## src/rtl/butterfly_weight_scheduler.sv

```systemverilog
// Weight-load and start sequencer for one butterfly FFT job.
// It streams repacked SRAM weights, pulses start, then counts output beats.
module butterfly_weight_scheduler #(
  parameter int data_width     = 16,
  parameter int bu_parallelism = 4,
  parameter int MAX_LENGTH     = 1024,
  parameter int ADDR_WIDTH     = 16,
  parameter int TIMEOUT        = 65535
) (
  input  logic                                  clk,
  input  logic                                  rst_n,
  input  logic                                  cfg_start,
  input  logic [15:0]                           cfg_length,
  input  logic [ADDR_WIDTH-1:0]                 cfg_base_addr,
  input  logic                                  abort,
  output logic                                  wmem_rd_en,
  output logic [ADDR_WIDTH-1:0]                 wmem_addr,
  input  logic [2*data_width*bu_parallelism-1:0] wmem_rd_dat,
  output logic [4*data_width*bu_parallelism-1:0] up_weight_dat,
  output logic                                  up_weight_vld,
  output logic                                  bfly_start,
  input  logic                                  out_beat,
  output logic                                  busy,
  output logic                                  done,
  output logic                                  err,
  output logic [3:0]                            stage_idx
);

  localparam int LOGMAX = $clog2(MAX_LENGTH);
  localparam int WCW    = $clog2(MAX_LENGTH * LOGMAX + 1);
  localparam int OUTW   = 4 * data_width * bu_parallelism;
  localparam int TOW    = $clog2(TIMEOUT + 1);
  localparam int MINLEN = 2 * bu_parallelism;
  localparam int BUSH   = $clog2(MINLEN);

  typedef enum logic [2:0] {
    S_IDLE,
    S_LOAD,
    S_DRAIN,
    S_START,
    S_RUN,
    S_DONE
  } state_e;

  state_e                state_q, state_d;
  logic [15:0]           len_q;
  logic [WCW-1:0]        depth_q;
  logic [WCW-1:0]        total_q;
  logic [ADDR_WIDTH-1:0] base_q;
  logic [WCW-1:0]        lin_q;
  logic [WCW-1:0]        wsub_q;
  logic [3:0]            stage_q;
  logic                  drain_q;
  logic [15:0]           beat_q;
  logic [TOW-1:0]        wd_q;
  logic                  err_q, err_d;
  logic                  rd_vld_q;
  logic                  vld_q;
  logic [OUTW-1:0]       dat_q;
  logic [OUTW-1:0]       pack_d;

  logic                  accept;
  logic                  len_pow2;
  logic                  len_ok;
  logic [3:0]            len_log2;
  logic [WCW-1:0]        depth_new;
  logic [WCW-1:0]        stages_new;
  logic [WCW-1:0]        total_new;
  logic                  lin_last;
  logic                  beat_last;
  logic                  wd_hit;

  // Highest set bit gives log2 once the length is known to be a power of two.
  always_comb begin
    len_log2 = '0;
    for (int i = 0; i < 16; i++) begin
      if (cfg_length[i]) len_log2 = 4'(i);
    end
  end

  assign len_pow2 = (cfg_length != '0) &&
                    ((cfg_length & (cfg_length - 16'd1)) == '0);
  assign len_ok   = len_pow2 &&
                    (cfg_length >= 16'(MINLEN)) &&
                    (cfg_length <= 16'(MAX_LENGTH));

  assign depth_new  = WCW'(cfg_length >> BUSH);
  assign stages_new = WCW'(len_log2);
  assign total_new  = stages_new * depth_new;

  assign lin_last  = (lin_q == total_q - WCW'(1));
  assign beat_last = out_beat && (beat_q == len_q - 16'd1);
  assign wd_hit    = (wd_q == TOW'(TIMEOUT - 1));

  always_comb begin
    state_d = state_q;
    err_d   = 1'b0;
    accept  = 1'b0;
    if (abort) begin
      state_d = S_IDLE;
    end else begin
      unique case (state_q)
        S_IDLE: begin
          if (cfg_start) begin
            if (len_ok) begin
              state_d = S_LOAD;
              accept  = 1'b1;
            end else begin
              err_d = 1'b1;
            end
          end
        end
        S_LOAD: begin
          if (lin_last) state_d = S_DRAIN;
        end
        S_DRAIN: begin
          if (drain_q) state_d = S_START;
        end
        S_START: state_d = S_RUN;
        S_RUN: begin
          if (beat_last) begin
            state_d = S_DONE;
          end else if (wd_hit) begin
            state_d = S_IDLE;
            err_d   = 1'b1;
          end
        end
        S_DONE:  state_d = S_IDLE;
        default: state_d = S_IDLE;
      endcase
    end
  end

  always_ff @(posedge clk or negedge rst_n) begin
    if (!rst_n) begin
      state_q <= S_IDLE;
      err_q   <= 1'b0;
      drain_q <= 1'b0;
      wd_q    <= '0;
    end else begin
      state_q <= state_d;
      err_q   <= err_d;
      drain_q <= (state_q == S_DRAIN);
      wd_q    <= (state_q == S_RUN) ? wd_q + TOW'(1) : '0;
    end
  end

  // Job parameters and the stage-major word walk.
  always_ff @(posedge clk or negedge rst_n) begin
    if (!rst_n) begin
      len_q   <= '0;
      depth_q <= '0;
      total_q <= '0;
      base_q  <= '0;
      lin_q   <= '0;
      wsub_q  <= '0;
      stage_q <= '0;
      beat_q  <= '0;
    end else if (accept) begin
      len_q   <= cfg_length;
      depth_q <= depth_new;
      total_q <= total_new;
      base_q  <= cfg_base_addr;
      lin_q   <= '0;
      wsub_q  <= '0;
      stage_q <= '0;
      beat_q  <= '0;
    end else begin
      if (state_q == S_LOAD && !abort && !lin_last) begin
        lin_q <= lin_q + WCW'(1);
        if (wsub_q == depth_q - WCW'(1)) begin
          wsub_q  <= '0;
          stage_q <= stage_q + 4'd1;
        end else begin
          wsub_q <= wsub_q + WCW'(1);
        end
      end
      if (state_q == S_RUN && out_beat && beat_q != len_q) begin
        beat_q <= beat_q + 16'd1;
      end
    end
  end

  always_comb begin
    pack_d = '0;
    for (int k = 0; k < bu_parallelism; k++) begin
      pack_d[data_width*(4*k) +: data_width] =
        wmem_rd_dat[2*data_width*k +: data_width];
      pack_d[data_width*(4*k+1) +: data_width] =
        wmem_rd_dat[2*data_width*k+data_width +: data_width];
    end
  end

  // Abort kills both in-flight weight slots.
  always_ff @(posedge clk or negedge rst_n) begin
    if (!rst_n) begin
      rd_vld_q <= 1'b0;
      vld_q    <= 1'b0;
      dat_q    <= '0;
    end else begin
      rd_vld_q <= (state_q == S_LOAD) && !abort;
      vld_q    <= rd_vld_q && !abort;
      if (rd_vld_q) dat_q <= pack_d;
    end
  end

  assign wmem_rd_en    = (state_q == S_LOAD);
  assign wmem_addr     = (state_q == S_LOAD) ?
                         base_q + ADDR_WIDTH'(lin_q) : '0;
  assign up_weight_dat = dat_q;
  assign up_weight_vld = vld_q;
  assign bfly_start    = (state_q == S_START);
  assign busy          = (state_q == S_LOAD) || (state_q == S_DRAIN) ||
                         (state_q == S_START) || (state_q == S_RUN);
  assign done          = (state_q == S_DONE);
  assign err           = err_q;
  assign stage_idx     = stage_q;

endmodule

```

## config.mk

```make
export PLATFORM = asap7
export DESIGN_NAME = butterfly_weight_scheduler
export DESIGN_NICKNAME = d
export VERILOG_FILES = /design/src/rtl/butterfly_weight_scheduler.sv
export SDC_FILE = /design/constraint.sdc
export NUM_CORES = 1
export LEC_CHECK = 0
export CAP_MARGIN = 40
export CORE_ASPECT_RATIO = 1.25
export CORE_MARGIN = 2
export CORE_UTILIZATION = 55
export CORNER = TC
export DETAILED_ROUTE_END_ITERATION = 16
export DONT_BUFFER_PORTS = 1
export PLACE_DENSITY = 0.79
export SLEW_MARGIN = 20
export SYNTH_ARGS = -nofsm -noshare
export SYNTH_HDL_FRONTEND = slang
export SYNTH_SLANG_ARGS = --single-unit
```

## constraint.sdc

```tcl
# times in ps, capacitances in fF
create_clock -name clk -period 1291 [get_ports clk]
set_input_delay 64.55 -clock clk [delete_from_list [all_inputs] [get_ports clk]]
set_output_delay 64.55 -clock clk [all_outputs]
set_load 10 [all_outputs]
```

== After elaboration in Yosys (flattened, before gate mapping) ==
Cells that the tools add are included.

* Register bits: 258
* Input port bits: 165
* Word-level logic and storage cells: 111

* Add/subtract/negate cells: 10
* Multipliers: 1
* Magnitude comparators: 2
* Equal/unequal tests: 15
* Muxes and demuxes: 45
* Bitwise gates (word level): 1
* Reduce and logical (&&, ||, !) cells: 22

{| class="wikitable"
|+ Operator list
! cell !! count
|-
| $mux W14 || 5
|-
| $mux W16 || 4
|-
| $mux W4 || 13
|-
| $add A16 B1 Y16 const B || 2
|-
| $sub A16 B1 Y16 const B || 2
|-
| $add A14 B1 Y14 const B || 2
|-
| $eq A14 B14 Y1 || 2
|-
| $mux W3 || 9
|-
| $add A16 B14 Y16 || 1
|-
| $and A16 B16 Y16 || 1
|-
| $eq A16 B16 Y1 || 1
|-
| $eq A16 B16 Y1 const B || 1
|-
| $ge A16 B4 Y1 const B || 1
|-
| $le A16 B11 Y1 const B || 1
|-
| $logic_not A16 Y1 || 1
|-
| $ne A16 B16 Y1 || 1
|-
| $reduce_bool A16 Y1 || 1
|-
| $pmux W3 S5 || 1
|-
| $mul A4 B13 Y14 || 1
|-
| $sub A13 B1 Y14 const B || 1
|-
| $sub A14 B1 Y14 const B || 1
|-
| $mux W1 || 10
|-
| $logic_and A1 B1 Y1 || 9
|-
| $ne A3 B3 Y1 const B || 3
|-
| other kinds (14) || 22
|}

== Longest topological paths before layout ==
Gate-level depths: netlist (run 1).

* Depth in word-level cells: 16
* Gate-level depth with buffers: 19
* Mapped depth without buffers: 18

== Least setup slack after synthesis (run 1) ==
Ideal clock, no wire load.

* Path type: in2reg
* From: input port cfg_length[12]
* To: register total_q[12]
* Library setup time: 18.8 ps
* Arrival: 682.7 ps
* Path slack: 589.5 ps
* Cell stages on the path: 19
* Cell sequence: OR4x1 BUFx3 OR5x1 AND2x2 XNOR2x2 XNOR2x2 FAx1 INVx1 FAx1 MAJx2 MAJx2 MAJx2 AO21x1 AO221x1 AND3x1 MAJx2 MAJx2 XNOR2x2 OA21x2

* Longest elaborated chain between the ends: 10
* Elaborated cells on any way between the ends: 18
* Those cells by class: 1 x add/sub; 1 x mul; 2 x order compare; 8 x mux; 1 x bitwise; 5 x reduce/logical

{| class="wikitable"
|+ RTL lines
! what !! RTL line !! text
|-
| start, declared || 13 || <nowiki>input logic [15:0] cfg_length,</nowiki>
|-
| parallel branches: the longest is 10 deep, another holds $mul A4 B13 Y14 || - ||
|-
| end signal, assigned || 162 || <nowiki>total_q <= total_new;</nowiki>
|-
| end, declared || 48 || <nowiki>logic [WCW-1:0] total_q;</nowiki>
|}

Several ways; the timed one is not identified.
A chain may end at the register's enable or synchronous reset.

== Worst setup path after layout (run 1) ==
* From: register lin_q[0]
* To: output port wmem_addr[15]

* Longest elaborated chain between the ends: 2

{| class="wikitable"
|+ RTL lines
! what !! RTL line !! text
|-
| start, declared || 50 || <nowiki>logic [WCW-1:0] lin_q;</nowiki>
|-
| start signal, assigned || 170 || <nowiki>lin_q <= lin_q + WCW'(1);</nowiki>
|-
| $add A16 B14 Y16 || 209 || <nowiki>base_q + ADDR_WIDTH'(lin_q) : '0;</nowiki>
|-
| $mux W16 || 208 || <nowiki>assign wmem_addr = (state_q == S_LOAD) ?</nowiki>
|-
| end, declared || 17 || <nowiki>output logic [ADDR_WIDTH-1:0] wmem_addr,</nowiki>
|}

Every way passes these cells.

==> flow_metrics.env, run 1 <==
export IMPL_status="complete, no violations"
export IMPL_syn_to_final_growth_pct=14.19
export IMPL_wl_per_cell_um=2.495
export IMPL_vdd_ir_drop_max_mv=2.051
export IMPL_gp_congestion=0.5734
export IMPL_p_sw_uw=576.9
export IMPL_synth_area_leader_cell="DFFASRHQNx1"
export IMPL_crit_family="adder cells"
export IMPL_detailed_place_hpwl_mm=4.027
export IMPL_end_kind="primary output"
export IMPL_n_fill_cell=1787
export IMPL_power_density_nw_per_um2=4714
export IMPL_fin_skew_ps=7.537
export IMPL_synth_yosys_seq_area_share_pct=41.82
export IMPL_h_tree_depth=1
export IMPL_core_area_sq_um=395.7
export IMPL_num_antenna_cells=0
export IMPL_grtUsagem2_pct=22.09
export IMPL_numCtsBuffers=14
export IMPL_cap_violations=0
export IMPL_grt_use_m3_pct=20.86
export IMPL_cp_max_fo=7
export IMPL_crit_path_start_kind="register"
export IMPL_grt_pass1_wl_mm=7.987
export IMPL_gr_total_overflow=0
export IMPL_dp_cells=1984
export IMPL_hold_viol_final=0
export IMPL_synthesis_instances=1645
export IMPL_clk_latency_ps=83
export IMPL_multi_input_area_sq_um=104.5
export IMPL_cts_sinks=245
export IMPL_slowest_delay_ps=83
export IMPL_min_period_ps=740.0
export IMPL_hp_class="input pin to register"
export IMPL_drc=0
export IMPL_synth_ff_type="DFFASRHQNx1"
export IMPL_portBuffers=0
export IMPL_path_buf_inv=1
export IMPL_die_x_um=21.97
export IMPL_worst_pin_slew_ps=214.0
export IMPL_die_area_sq_um=581.5
export IMPL_postPlaceCellArea_sq_um=229.2
export IMPL_cp_cell_sequence="NOR2x1 > FAx1 > FAx1 > INVx1 > FAx1 > FAx1 > MAJx2 > OA221x2 > OR2x2 > MAJx2 > MAJx2 > MAJx2 > MAJx2 > MAJx2 > OAI21x1 > AND3x1"
export IMPL_netlist_area_sq_um=222.1
export IMPL_root_buffer="BUFx8"
export IMPL_clk_path_buf_depth=3
export IMPL_synth_top_area_share_pct=41.82
export IMPL_grt_total_usage_pct=10.50
export IMPL_regArea_sq_um=92.87
export IMPL_initial_core_util_pct=56.12
export IMPL_p_clk_share_pct=13.3
export IMPL_swShare_pct=48.26
export IMPL_ys_top_cells_by_area="DFFASRHQNx1, AND2x2, AO21x1, BUFx2, XNOR2x2"
export IMPL_ys_ff_latch=245
export IMPL_finalCritPeriodShare_pct=57.32
export IMPL_max_freq_mhz=1351
export IMPL_grt_max_degree=246
export IMPL_synth_avg_cell_area_sq_um=0.1350
export IMPL_p_int_uw=618.3
export IMPL_mostFrequentLayoutCells="BUFx2, DFFASRHQNx1, TIEHIx1, INVx1, AND2x2"
export IMPL_max_slew_margin_pct=33.14
export IMPL_die_h_um=26.47
export IMPL_fin_nets=2271
export IMPL_clkSlewWorstSetupHoldPaths_ps=18
export IMPL_finalSetupViolations=0
export IMPL_pwr_share_seq_pct=28.6
export IMPL_worstPathRequired_ps=1226
export IMPL_drv_slew=0
export IMPL_final_util_pct=64.08
export IMPL_cts_tree="done"
export IMPL_p_total_mw=1.195
export IMPL_rsz0062_at_grt="no"
export IMPL_vias_per_cell=7.020
export IMPL_m4_usage_pct=5.885
export IMPL_ant_nets=0
export IMPL_dr_total_vias=15840
export IMPL_criticalPathCategory="register to primary output"
export IMPL_grt_pass1_vias=13950
export IMPL_rows=82
export IMPL_drt_iter0_drc=420
export IMPL_design_area_sq_um=253.6
export IMPL_p_leak_nw=184.5
export IMPL_final_common_cell="BUFx2"
export IMPL_instances_no_fill=2257
export IMPL_worstPathArrival_ps=675
export IMPL_cp_slowest_cell="DFFASRHQNx1"
export IMPL_yosysWarnings=1
export IMPL_setup_tns_ps=0
export IMPL_combPwrFrac_pct=58.1
export IMPL_drt_wl_total_mm=5.632
export IMPL_cpMostUsedCell="MAJx2"
export IMPL_drive_gt1_share_pct=34.73
export IMPL_top_usage_layer="M2"
export IMPL_synthArstFlopShare_pct=100.0
export IMPL_io_pins=447
export IMPL_ys_types=42
export IMPL_firstDrtPassIters=4
sequential cells by signal, summed over array words and instances, names as in the netlist:
register and flops:
base_q 16, beat_q 16, drain_q 1, err 1, len_q 16, lin_q 14
rd_vld_q 1, stage_idx 4, state_q 3, total_q 14, up_weight_dat 128, up_weight_vld 1
wd_q 16, wsub_q 14
power groups by stage:
stage | clock network [mW] | registers (mW) | logic (mW)
floorplan | 0 | 0.332 | 0.622
global placement | 0 | 0.342 | 0.638
detailed placement | 0 | 0.344 | 0.646
CTS | 0.161 | 0.340 | 0.681
global route | 0.167 | 0.345 | 0.714
finish | 0.160 | 0.342 | 0.694
worst paths after layout:
path,cells past startpoint,slack [ps],to,start
max,16,551,wmem_addr[15],lin_q[0]
min,2,1,up_weight_dat[67],wmem_rd_dat[35]
max reg2reg,10,731,stage_idx[3],len_q[4]
min reg2reg,1,64,total_q[7],total_q[7]
max in group asynchronous,4,1129,beat_q[9],rst_n
min in group asynchronous,3,16,up_weight_dat[203],rst_n
worst reg2reg max path: cells and delay by family, from the launching register on:
family	cells	stage delay, ps
XOR/XNOR	2	62
AO/OA/AOI/OAI	2	93
AND/OR/NAND/NOR	6	299
flip-flops	1	90
cell usage after synthesis, types with 31 or more instances:
| library cell | number |
|---|---|
| DFFASRHQNx1 | 245 |
| INVx1 | 213 |
| AND2x2 | 207 |
| AO21x1 | 194 |
| BUFx2 | 192 |
| XNOR2x2 | 72 |
| NOR2x1 | 61 |
| AND3x1 | 58 |
| NAND2x1 | 53 |
| XOR2x2 | 50 |
| OR3x1 | 37 |
| MAJx2 | 32 |
| OA21x2 | 31 |
kinds of logic after synthesis:
group / synth area share [%]
compound gates: 12.97
xor+xnor: 9.047
fa+ha+maj: 3.821
buf+inv: 11.09
flops: 41.82
other cells: 0.03939
simple gates: 21.21
routing by layer:
metal | wire (um) | vias to the layer above | share of wire (%)
M4 | 1065 | 238 | 19
M3 | 2670 | 1551 | 47
M1 | - | 5599 | -
M7 | 0 | - | 0
M5 | 244 | 8 | 4.3
M6 | 4 | 0 | 0.071
M2 | 1647 | 8448 | 29
through the flow:
step | setup WS (ps) | hold slack (ps)
final | 551.0 | 1.419
after CTS | 546.9 | 0.02843
after global routing | 528.2 | -2.493
after detailed placement | 547.2 | 52.27
after global placement | 555.7 | 52.53
after floorplan | 589.5 | 43.39
layout make-up:
cell class	instances	area share, %
inverters	213	3.685
repair buffers	256	8.038
multi-input cells	982	41.20
flip-flops and latches	245	36.62
tie cells	373	6.434
clock buffers	21	2.030
well taps	164	1.886
clock inverters	3	0.1035
timing repair:
action                    CTS  global route
setup buffers               0             0
hold buffers              195            52
hold endpoints to repair  401           106
Note: power is estimated with default switching activity, not from simulation.
==> inputs of run 2 (changes only) <==
==> constraint.sdc (replaced) <==
# times in ps, capacitances in fF
create_clock -name clk -period 756 [get_ports clk]
set_input_delay 37.8 -clock clk [delete_from_list [all_inputs] [get_ports clk]]
set_output_delay 37.8 -clock clk [all_outputs]
set_load 10 [all_outputs]
==> flow_metrics.env, run 2 (same netlist as run 1, synthesis figures left out) <==
export IMPL_drt_wl_total_mm=6.287
export IMPL_drv_slew=0
export IMPL_min_period_ps=715.1
export IMPL_cp_cell_sequence="NOR2x1 > FAx1 > FAx1 > INVx1 > FAx1 > FAx1 > MAJx2 > OA221x2 > OR2x2 > MAJx2 > MAJx2 > MAJx2 > MAJx2 > MAJx2 > OAI21x1 > AND3x1"
export IMPL_cts_tree="done"
export IMPL_num_antenna_cells=0
export IMPL_die_area_sq_um=581.5
export IMPL_clkSlewWorstSetupHoldPaths_ps=21
export IMPL_fin_skew_ps=9.200
export IMPL_dr_total_vias=17370
export IMPL_drt_iter0_drc=489
export IMPL_vias_per_cell=7.025
export IMPL_cap_violations=0
export IMPL_rsz0062_at_grt="no"
export IMPL_rows=82
export IMPL_cp_max_fo=7
export IMPL_pwr_share_seq_pct=27.2
export IMPL_die_x_um=21.97
export IMPL_worstPathRequired_ps=718
export IMPL_numCtsBuffers=14
export IMPL_max_slew_margin_pct=2.149
export IMPL_status="complete, no violations"
export IMPL_combPwrFrac_pct=60.1
export IMPL_grt_max_degree=246
export IMPL_finalSetupViolations=0
export IMPL_largest_register_ffs=128
export IMPL_clk_latency_ps=85
export IMPL_root_buffer="BUFx8"
export IMPL_criticalPathCategory="register to primary output"
export IMPL_detailed_place_hpwl_mm=3.995
export IMPL_core_area_sq_um=395.7
export IMPL_final_common_cell="BUFx2"
export IMPL_die_h_um=26.47
export IMPL_pre_cts_ws_ps=68.00
export IMPL_grt_pass1_vias=15420
export IMPL_path_buf_inv=1
export IMPL_drc=0
export IMPL_gr_total_overflow=0
export IMPL_syn_to_final_growth_pct=21.28
export IMPL_cp_slowest_cell="DFFASRHQNx1"
export IMPL_p_leak_nw=199.5
export IMPL_max_freq_mhz=1398
export IMPL_hp_class="input pin to register"
export IMPL_p_int_mw=1.120
export IMPL_final_util_pct=68.06
export IMPL_crit_family="adder cells"
export IMPL_finalCritPeriodShare_pct=94.59
export IMPL_drive_gt1_share_pct=40.84
export IMPL_worstPathArrival_ps=677
export IMPL_grt_total_usage_pct=11.66
export IMPL_clk_path_buf_depth=3
export IMPL_mostFrequentLayoutCells="BUFx2, DFFASRHQNx1, TIEHIx1, INVx1, AND2x2"
export IMPL_initial_core_util_pct=56.12
export IMPL_setup_tns_ps=0
export IMPL_fin_nets=2488
export IMPL_cpMostUsedCell="MAJx2"
export IMPL_fin_ws_ps=40.91
export IMPL_p_sw_mw=1.039
export IMPL_h_tree_depth=1
export IMPL_gp_congestion=0.5684
export IMPL_wl_per_cell_um=2.542
export IMPL_io_pins=447
export IMPL_crit_path_start="lin_q[0]"
export IMPL_portBuffers=0
export IMPL_hold_viol_final=0
export IMPL_firstDrtPassIters=4
export IMPL_cts_sinks=245
export IMPL_reg2reg_from="len_q[3]"
export IMPL_worst_pin_slew_ps=313.1
export IMPL_ant_nets=0
export IMPL_min_from="cfg_start"
export IMPL_swShare_pct=48.11
export IMPL_vdd_ir_drop_max_mv=3.769
export IMPL_crit_path_start_kind="register"
export IMPL_power_density_nw_per_um2=8018
export IMPL_grt_pass1_wl_mm=8.837
export IMPL_post_cts_repair_setup_buffers=0
export IMPL_n_fill_cell=1629
export IMPL_slowest_delay_ps=83
export IMPL_end_kind="primary output"
export IMPL_p_clk_share_pct=12.7
run 2: changes by cell type in the layout (fill, tap and decap cells not counted), sizes merged:
cell / previous run / this run
BUF: 277 / 491
CKINVDC: 0 / 2
run 2: power by group through the flow:
stage | Combinational, mW | Sequential (mW) | Clock (mW)
after global routing | 1.33 | 0.592 | 0.285
after detailed placement | 1.10 | 0.588 | 0
after global placement | 1.09 | 0.585 | 0
after floorplan | 1.06 | 0.566 | 0
final | 1.30 | 0.587 | 0.274
after CTS | 1.25 | 0.579 | 0.273
run 2: cell type report:
class                      count  area (sq um)  area share (%)
multi-input combinational    982         104.5           38.79
sequential                   245         92.87           34.48
timing repair buffer         473         35.84           13.31
tie                          373         16.32           6.058
inverter                     213         9.346           3.470
clock buffer                  18         4.797           1.781
tap                          164         4.782           1.776
clock inverter                 5        0.8894          0.3302
run 2: worst reg2reg max path: cells and delay by family (launching register included):
family           cells  stage delay, ps
AND/OR/NAND/NOR      6             305
XOR/XNOR             2              62
AO/OA/AOI/OAI        2              95
flip-flops           1              89
run 2: metal layers:
layer | routed length (um) | global-route usage, % | vias to the layer above
M2 | 1778 | 23.86 | 9125
M7 | 0 | 0 | -
M5 | 282 | 2.950 | 14
M3 | 3015 | 23.72 | 1924
M4 | 1200 | 6.671 | 279
M1 | - | - | 6031
M6 | 10 | 0 | 0
run 2: worst paths after layout:
check,slack [ps],endpoint,cells past startpoint
setup reg to reg,187,stage_idx[3],10
hold / removal,5,err,3
setup / recovery,41,wmem_addr[15],16
hold reg to reg,63,total_q[7],1
min in group asynchronous,12,up_weight_dat[206],5
max in group asynchronous,525,beat_q[12],7
run 2: timing repair:
action	in CTS	in global routing
endpoints found under the hold margin	406	148
hold buffers	402	63
setup endpoints to repair	0	0
run 2: through the flow:
step	instance area [sq um]	total power, mW	hold WS [ps]	cells
after floorplan	238.3	1.628	16.64	2016
after global placement	228.3	1.675	25.66	1982
after detailed placement	228.3	1.686	25.56	1982
after CTS	263.4	2.101	-10.21	2407
after global routing	269.3	2.205	1.230	2473
final	269.3	2.159	5.336	2473
==> inputs of run 3 (changes only) <==
--- a/config.mk
+++ b/config.mk
@@ -10,6 +10,7 @@
 export CORE_MARGIN = 2
 export CORE_UTILIZATION = 55
 export CORNER = TC
+export CTS_BUF_LIST = BUFx2_ASAP7_75t_R
 export DETAILED_ROUTE_END_ITERATION = 16
 export DONT_BUFFER_PORTS = 1
 export PLACE_DENSITY = 0.79
==> constraint.sdc (replaced) <==
# times in ps, capacitances in fF
create_clock -name clk -period 870 [get_ports clk]
set_input_delay 43.5 -clock clk [delete_from_list [all_inputs] [get_ports clk]]
set_output_delay 43.5 -clock clk [all_outputs]
set_load 10 [all_outputs]
==> flow_metrics.env, run 3 (same netlist as run 1, synthesis figures left out) <==
export IMPL_status="complete, no violations"
export IMPL_drt_wl_total_mm=7.003
export IMPL_p_total_mw=1.859
export IMPL_finalSetupViolations=0
export IMPL_clkSlewWorstSetupHoldPaths_ps=28
export IMPL_p_leak_nw=209.6
export IMPL_crit_family="adder cells"
export IMPL_slowest_delay_ps=87
export IMPL_numCtsBuffers=41
export IMPL_largest_register_ffs=128
export IMPL_reg2reg_from="len_q[3]"
export IMPL_gp_congestion=0.5737
export IMPL_crit_path_start_kind="register"
export IMPL_wl_per_cell_um=2.617
export IMPL_die_area_sq_um=581.5
export IMPL_initial_core_util_pct=56.12
export IMPL_firstDrtPassIters=4
export IMPL_max_freq_mhz=1336
export IMPL_mostFrequentLayoutCells="BUFx2, DFFASRHQNx1, TIEHIx1, INVx1, AND2x2"
export IMPL_vias_per_cell=7.044
export IMPL_portBuffers=0
export IMPL_worst_pin_slew_ps=230.1
export IMPL_detailed_place_hpwl_mm=3.990
export IMPL_min_path_cells=5
export IMPL_ant_nets=0
export IMPL_ff2ff_path_depth=10
export IMPL_reg2reg_slack_ps=304
export IMPL_max_slew_margin_pct=28.08
export IMPL_clk_latency_ps=100
export IMPL_h_tree_depth=2
export IMPL_die_x_um=21.97
export IMPL_n_fill_cell=1619
export IMPL_drt_iter0_drc=602
export IMPL_final_common_cell="BUFx2"
export IMPL_syn_to_final_growth_pct=26.44
export IMPL_rows=82
export IMPL_grt_pass1_wl_mm=8.911
export IMPL_worstPathArrival_ps=705
export IMPL_setup_tns_ps=0
export IMPL_cts_sinks=245
export IMPL_vdd_ir_drop_max_mv=3.278
export IMPL_rr_endpoint="stage_idx[3]"
export IMPL_path_buf_inv=1
export IMPL_worstPathRequired_ps=827
export IMPL_dr_total_vias=18850
export IMPL_drv_slew=0
export IMPL_post_cts_repair_setup_buffers=0
export IMPL_num_antenna_cells=0
export IMPL_min_period_ps=748.5
export IMPL_drive_gt1_share_pct=45.62
export IMPL_core_area_sq_um=395.7
export IMPL_hp_class="input pin to register"
export IMPL_fin_nets=2677
export IMPL_cap_violations=0
export IMPL_fin_skew_ps=13.81
export IMPL_whs_endpoint="base_q[4]"
export IMPL_die_h_um=26.47
export IMPL_cp_slowest_cell="DFFASRHQNx1"
export IMPL_cpMostUsedCell="MAJx2"
export IMPL_rsz0062_at_grt="no"
export IMPL_cts_tree="done"
export IMPL_grt_pass1_vias=15790
export IMPL_cp_max_fo=7
export IMPL_drc=0
export IMPL_grt_total_usage_pct=11.74
export IMPL_hold_viol_final=0
export IMPL_grt_max_degree=246
export IMPL_end_kind="primary output"
export IMPL_finalCritPeriodShare_pct=86.03
export IMPL_io_pins=447
export IMPL_power_density_nw_per_um2=6622
export IMPL_cp_cell_sequence="NOR2x1 > FAx1 > FAx1 > INVx1 > FAx1 > FAx1 > MAJx2 > OA221x2 > OR2x2 > MAJx2 > MAJx2 > MAJx2 > MAJx2 > MAJx2 > OAI21x1 > AND3x1"
export IMPL_root_buffer="BUFx2"
export IMPL_gr_total_overflow=0
export IMPL_cp_num_cells=16
export IMPL_clk_path_buf_depth=3
export IMPL_min_from="cfg_base_addr[4]"
export IMPL_criticalPathCategory="register to primary output"
[run 3: changes by cell type in the layout (fill, tap and decap cells not counted)]
cell          before  now
INVx4              0    1
CKINVDCx8          1    0
INVx2              0    5
BUFx3              4    3
INVx3              4    2
BUFx16f           12    3
BUFx2            465  681
BUFx8              5    0
CKINVDCx6p67       1    0
[run 3: worst register-to-register path, stage by stage, from the launching register on]
cell and delay (ps):
DFFASRHQNx1 92, AND4x1 82, AND3x1 59, XNOR2x2 44
OR5x1 46, OR3x1 29, OA21x2 34, AO21x1 60
OR4x1 58, XNOR2x1 17, AND2x4 24
[run 3: per-layer routing]
| metal | routed length (um) | vias to the layer above | GRT usage, % |
|---|---|---|---|
| M1 | - | 6423 | - |
| M2 | 1872 | 9695 | 23.30 |
| M3 | 3257 | 2248 | 23.60 |
| M4 | 1456 | 440 | 7.283 |
| M5 | 382 | 39 | 3.564 |
| M6 | 23 | 6 | 0 |
| M7 | 10 | - | 0 |
[run 3: how the worst max path moves through the flow]
stage / to / slack, ps / startpoint
2_1_floorplan: total_q[12] / 190 / cfg_length[12]
3_3_place_gp: total_q[12] / 156 / cfg_length[12]
3_5_place_dp: total_q[12] / 145 / cfg_length[12]
4_1_cts: wmem_addr[15] / 123 / lin_q[0]
5_1_grt: wmem_addr[15] / 96 / lin_q[0]
6_report: wmem_addr[15] / 122 / lin_q[0]
[run 3: final cells by class]
| class | count | area [sq um] | share of cell area [%] |
|---|---|---|---|
| clock buffers | 57 | 4.155 | 1.480 |
| clock inverters | 7 | 0.4520 | 0.1610 |
| inverters | 213 | 9.346 | 3.328 |
| multi-input cells | 982 | 104.5 | 37.21 |
| flip-flops and latches | 245 | 92.87 | 33.08 |
| well taps | 164 | 4.782 | 1.703 |
| tie cells | 373 | 16.32 | 5.811 |
| repair buffers | 635 | 48.38 | 17.23 |
[run 3: timing repair]
action                                  in CTS  in global routing
endpoints found under the setup margin       0                  0
hold buffers                               410                215
endpoints found under the hold margin      407                201
[run 3: stage by stage]
| step | hold WS, ps | setup WS [ps] | instance area [sq um] | utilization (%) | instances |
|---|---|---|---|---|---|
| 2_1_floorplan | 22.34 | 189.5 | 238.3 | - | 2016 |
| 3_3_place_gp | 31.41 | 155.7 | 228.2 | 57.67 | 1981 |
| 4_1_cts | -26.48 | 122.8 | 263.8 | 66.65 | 2458 |
| 6_report | 7.686 | 121.5 | 280.8 | 70.95 | 2676 |
| 3_5_place_dp | 31.41 | 144.5 | 229.2 | 57.91 | 1984 |
| 5_1_grt | 0.6322 | 96.06 | 280.8 | 70.95 | 2676 |
[run 3: power by group]
group	internal, mW	switching [mW]
Sequential	0.439	0.0736
Combinational	0.424	0.733
Clock	0.0669	0.122
Total	0.931	0.929
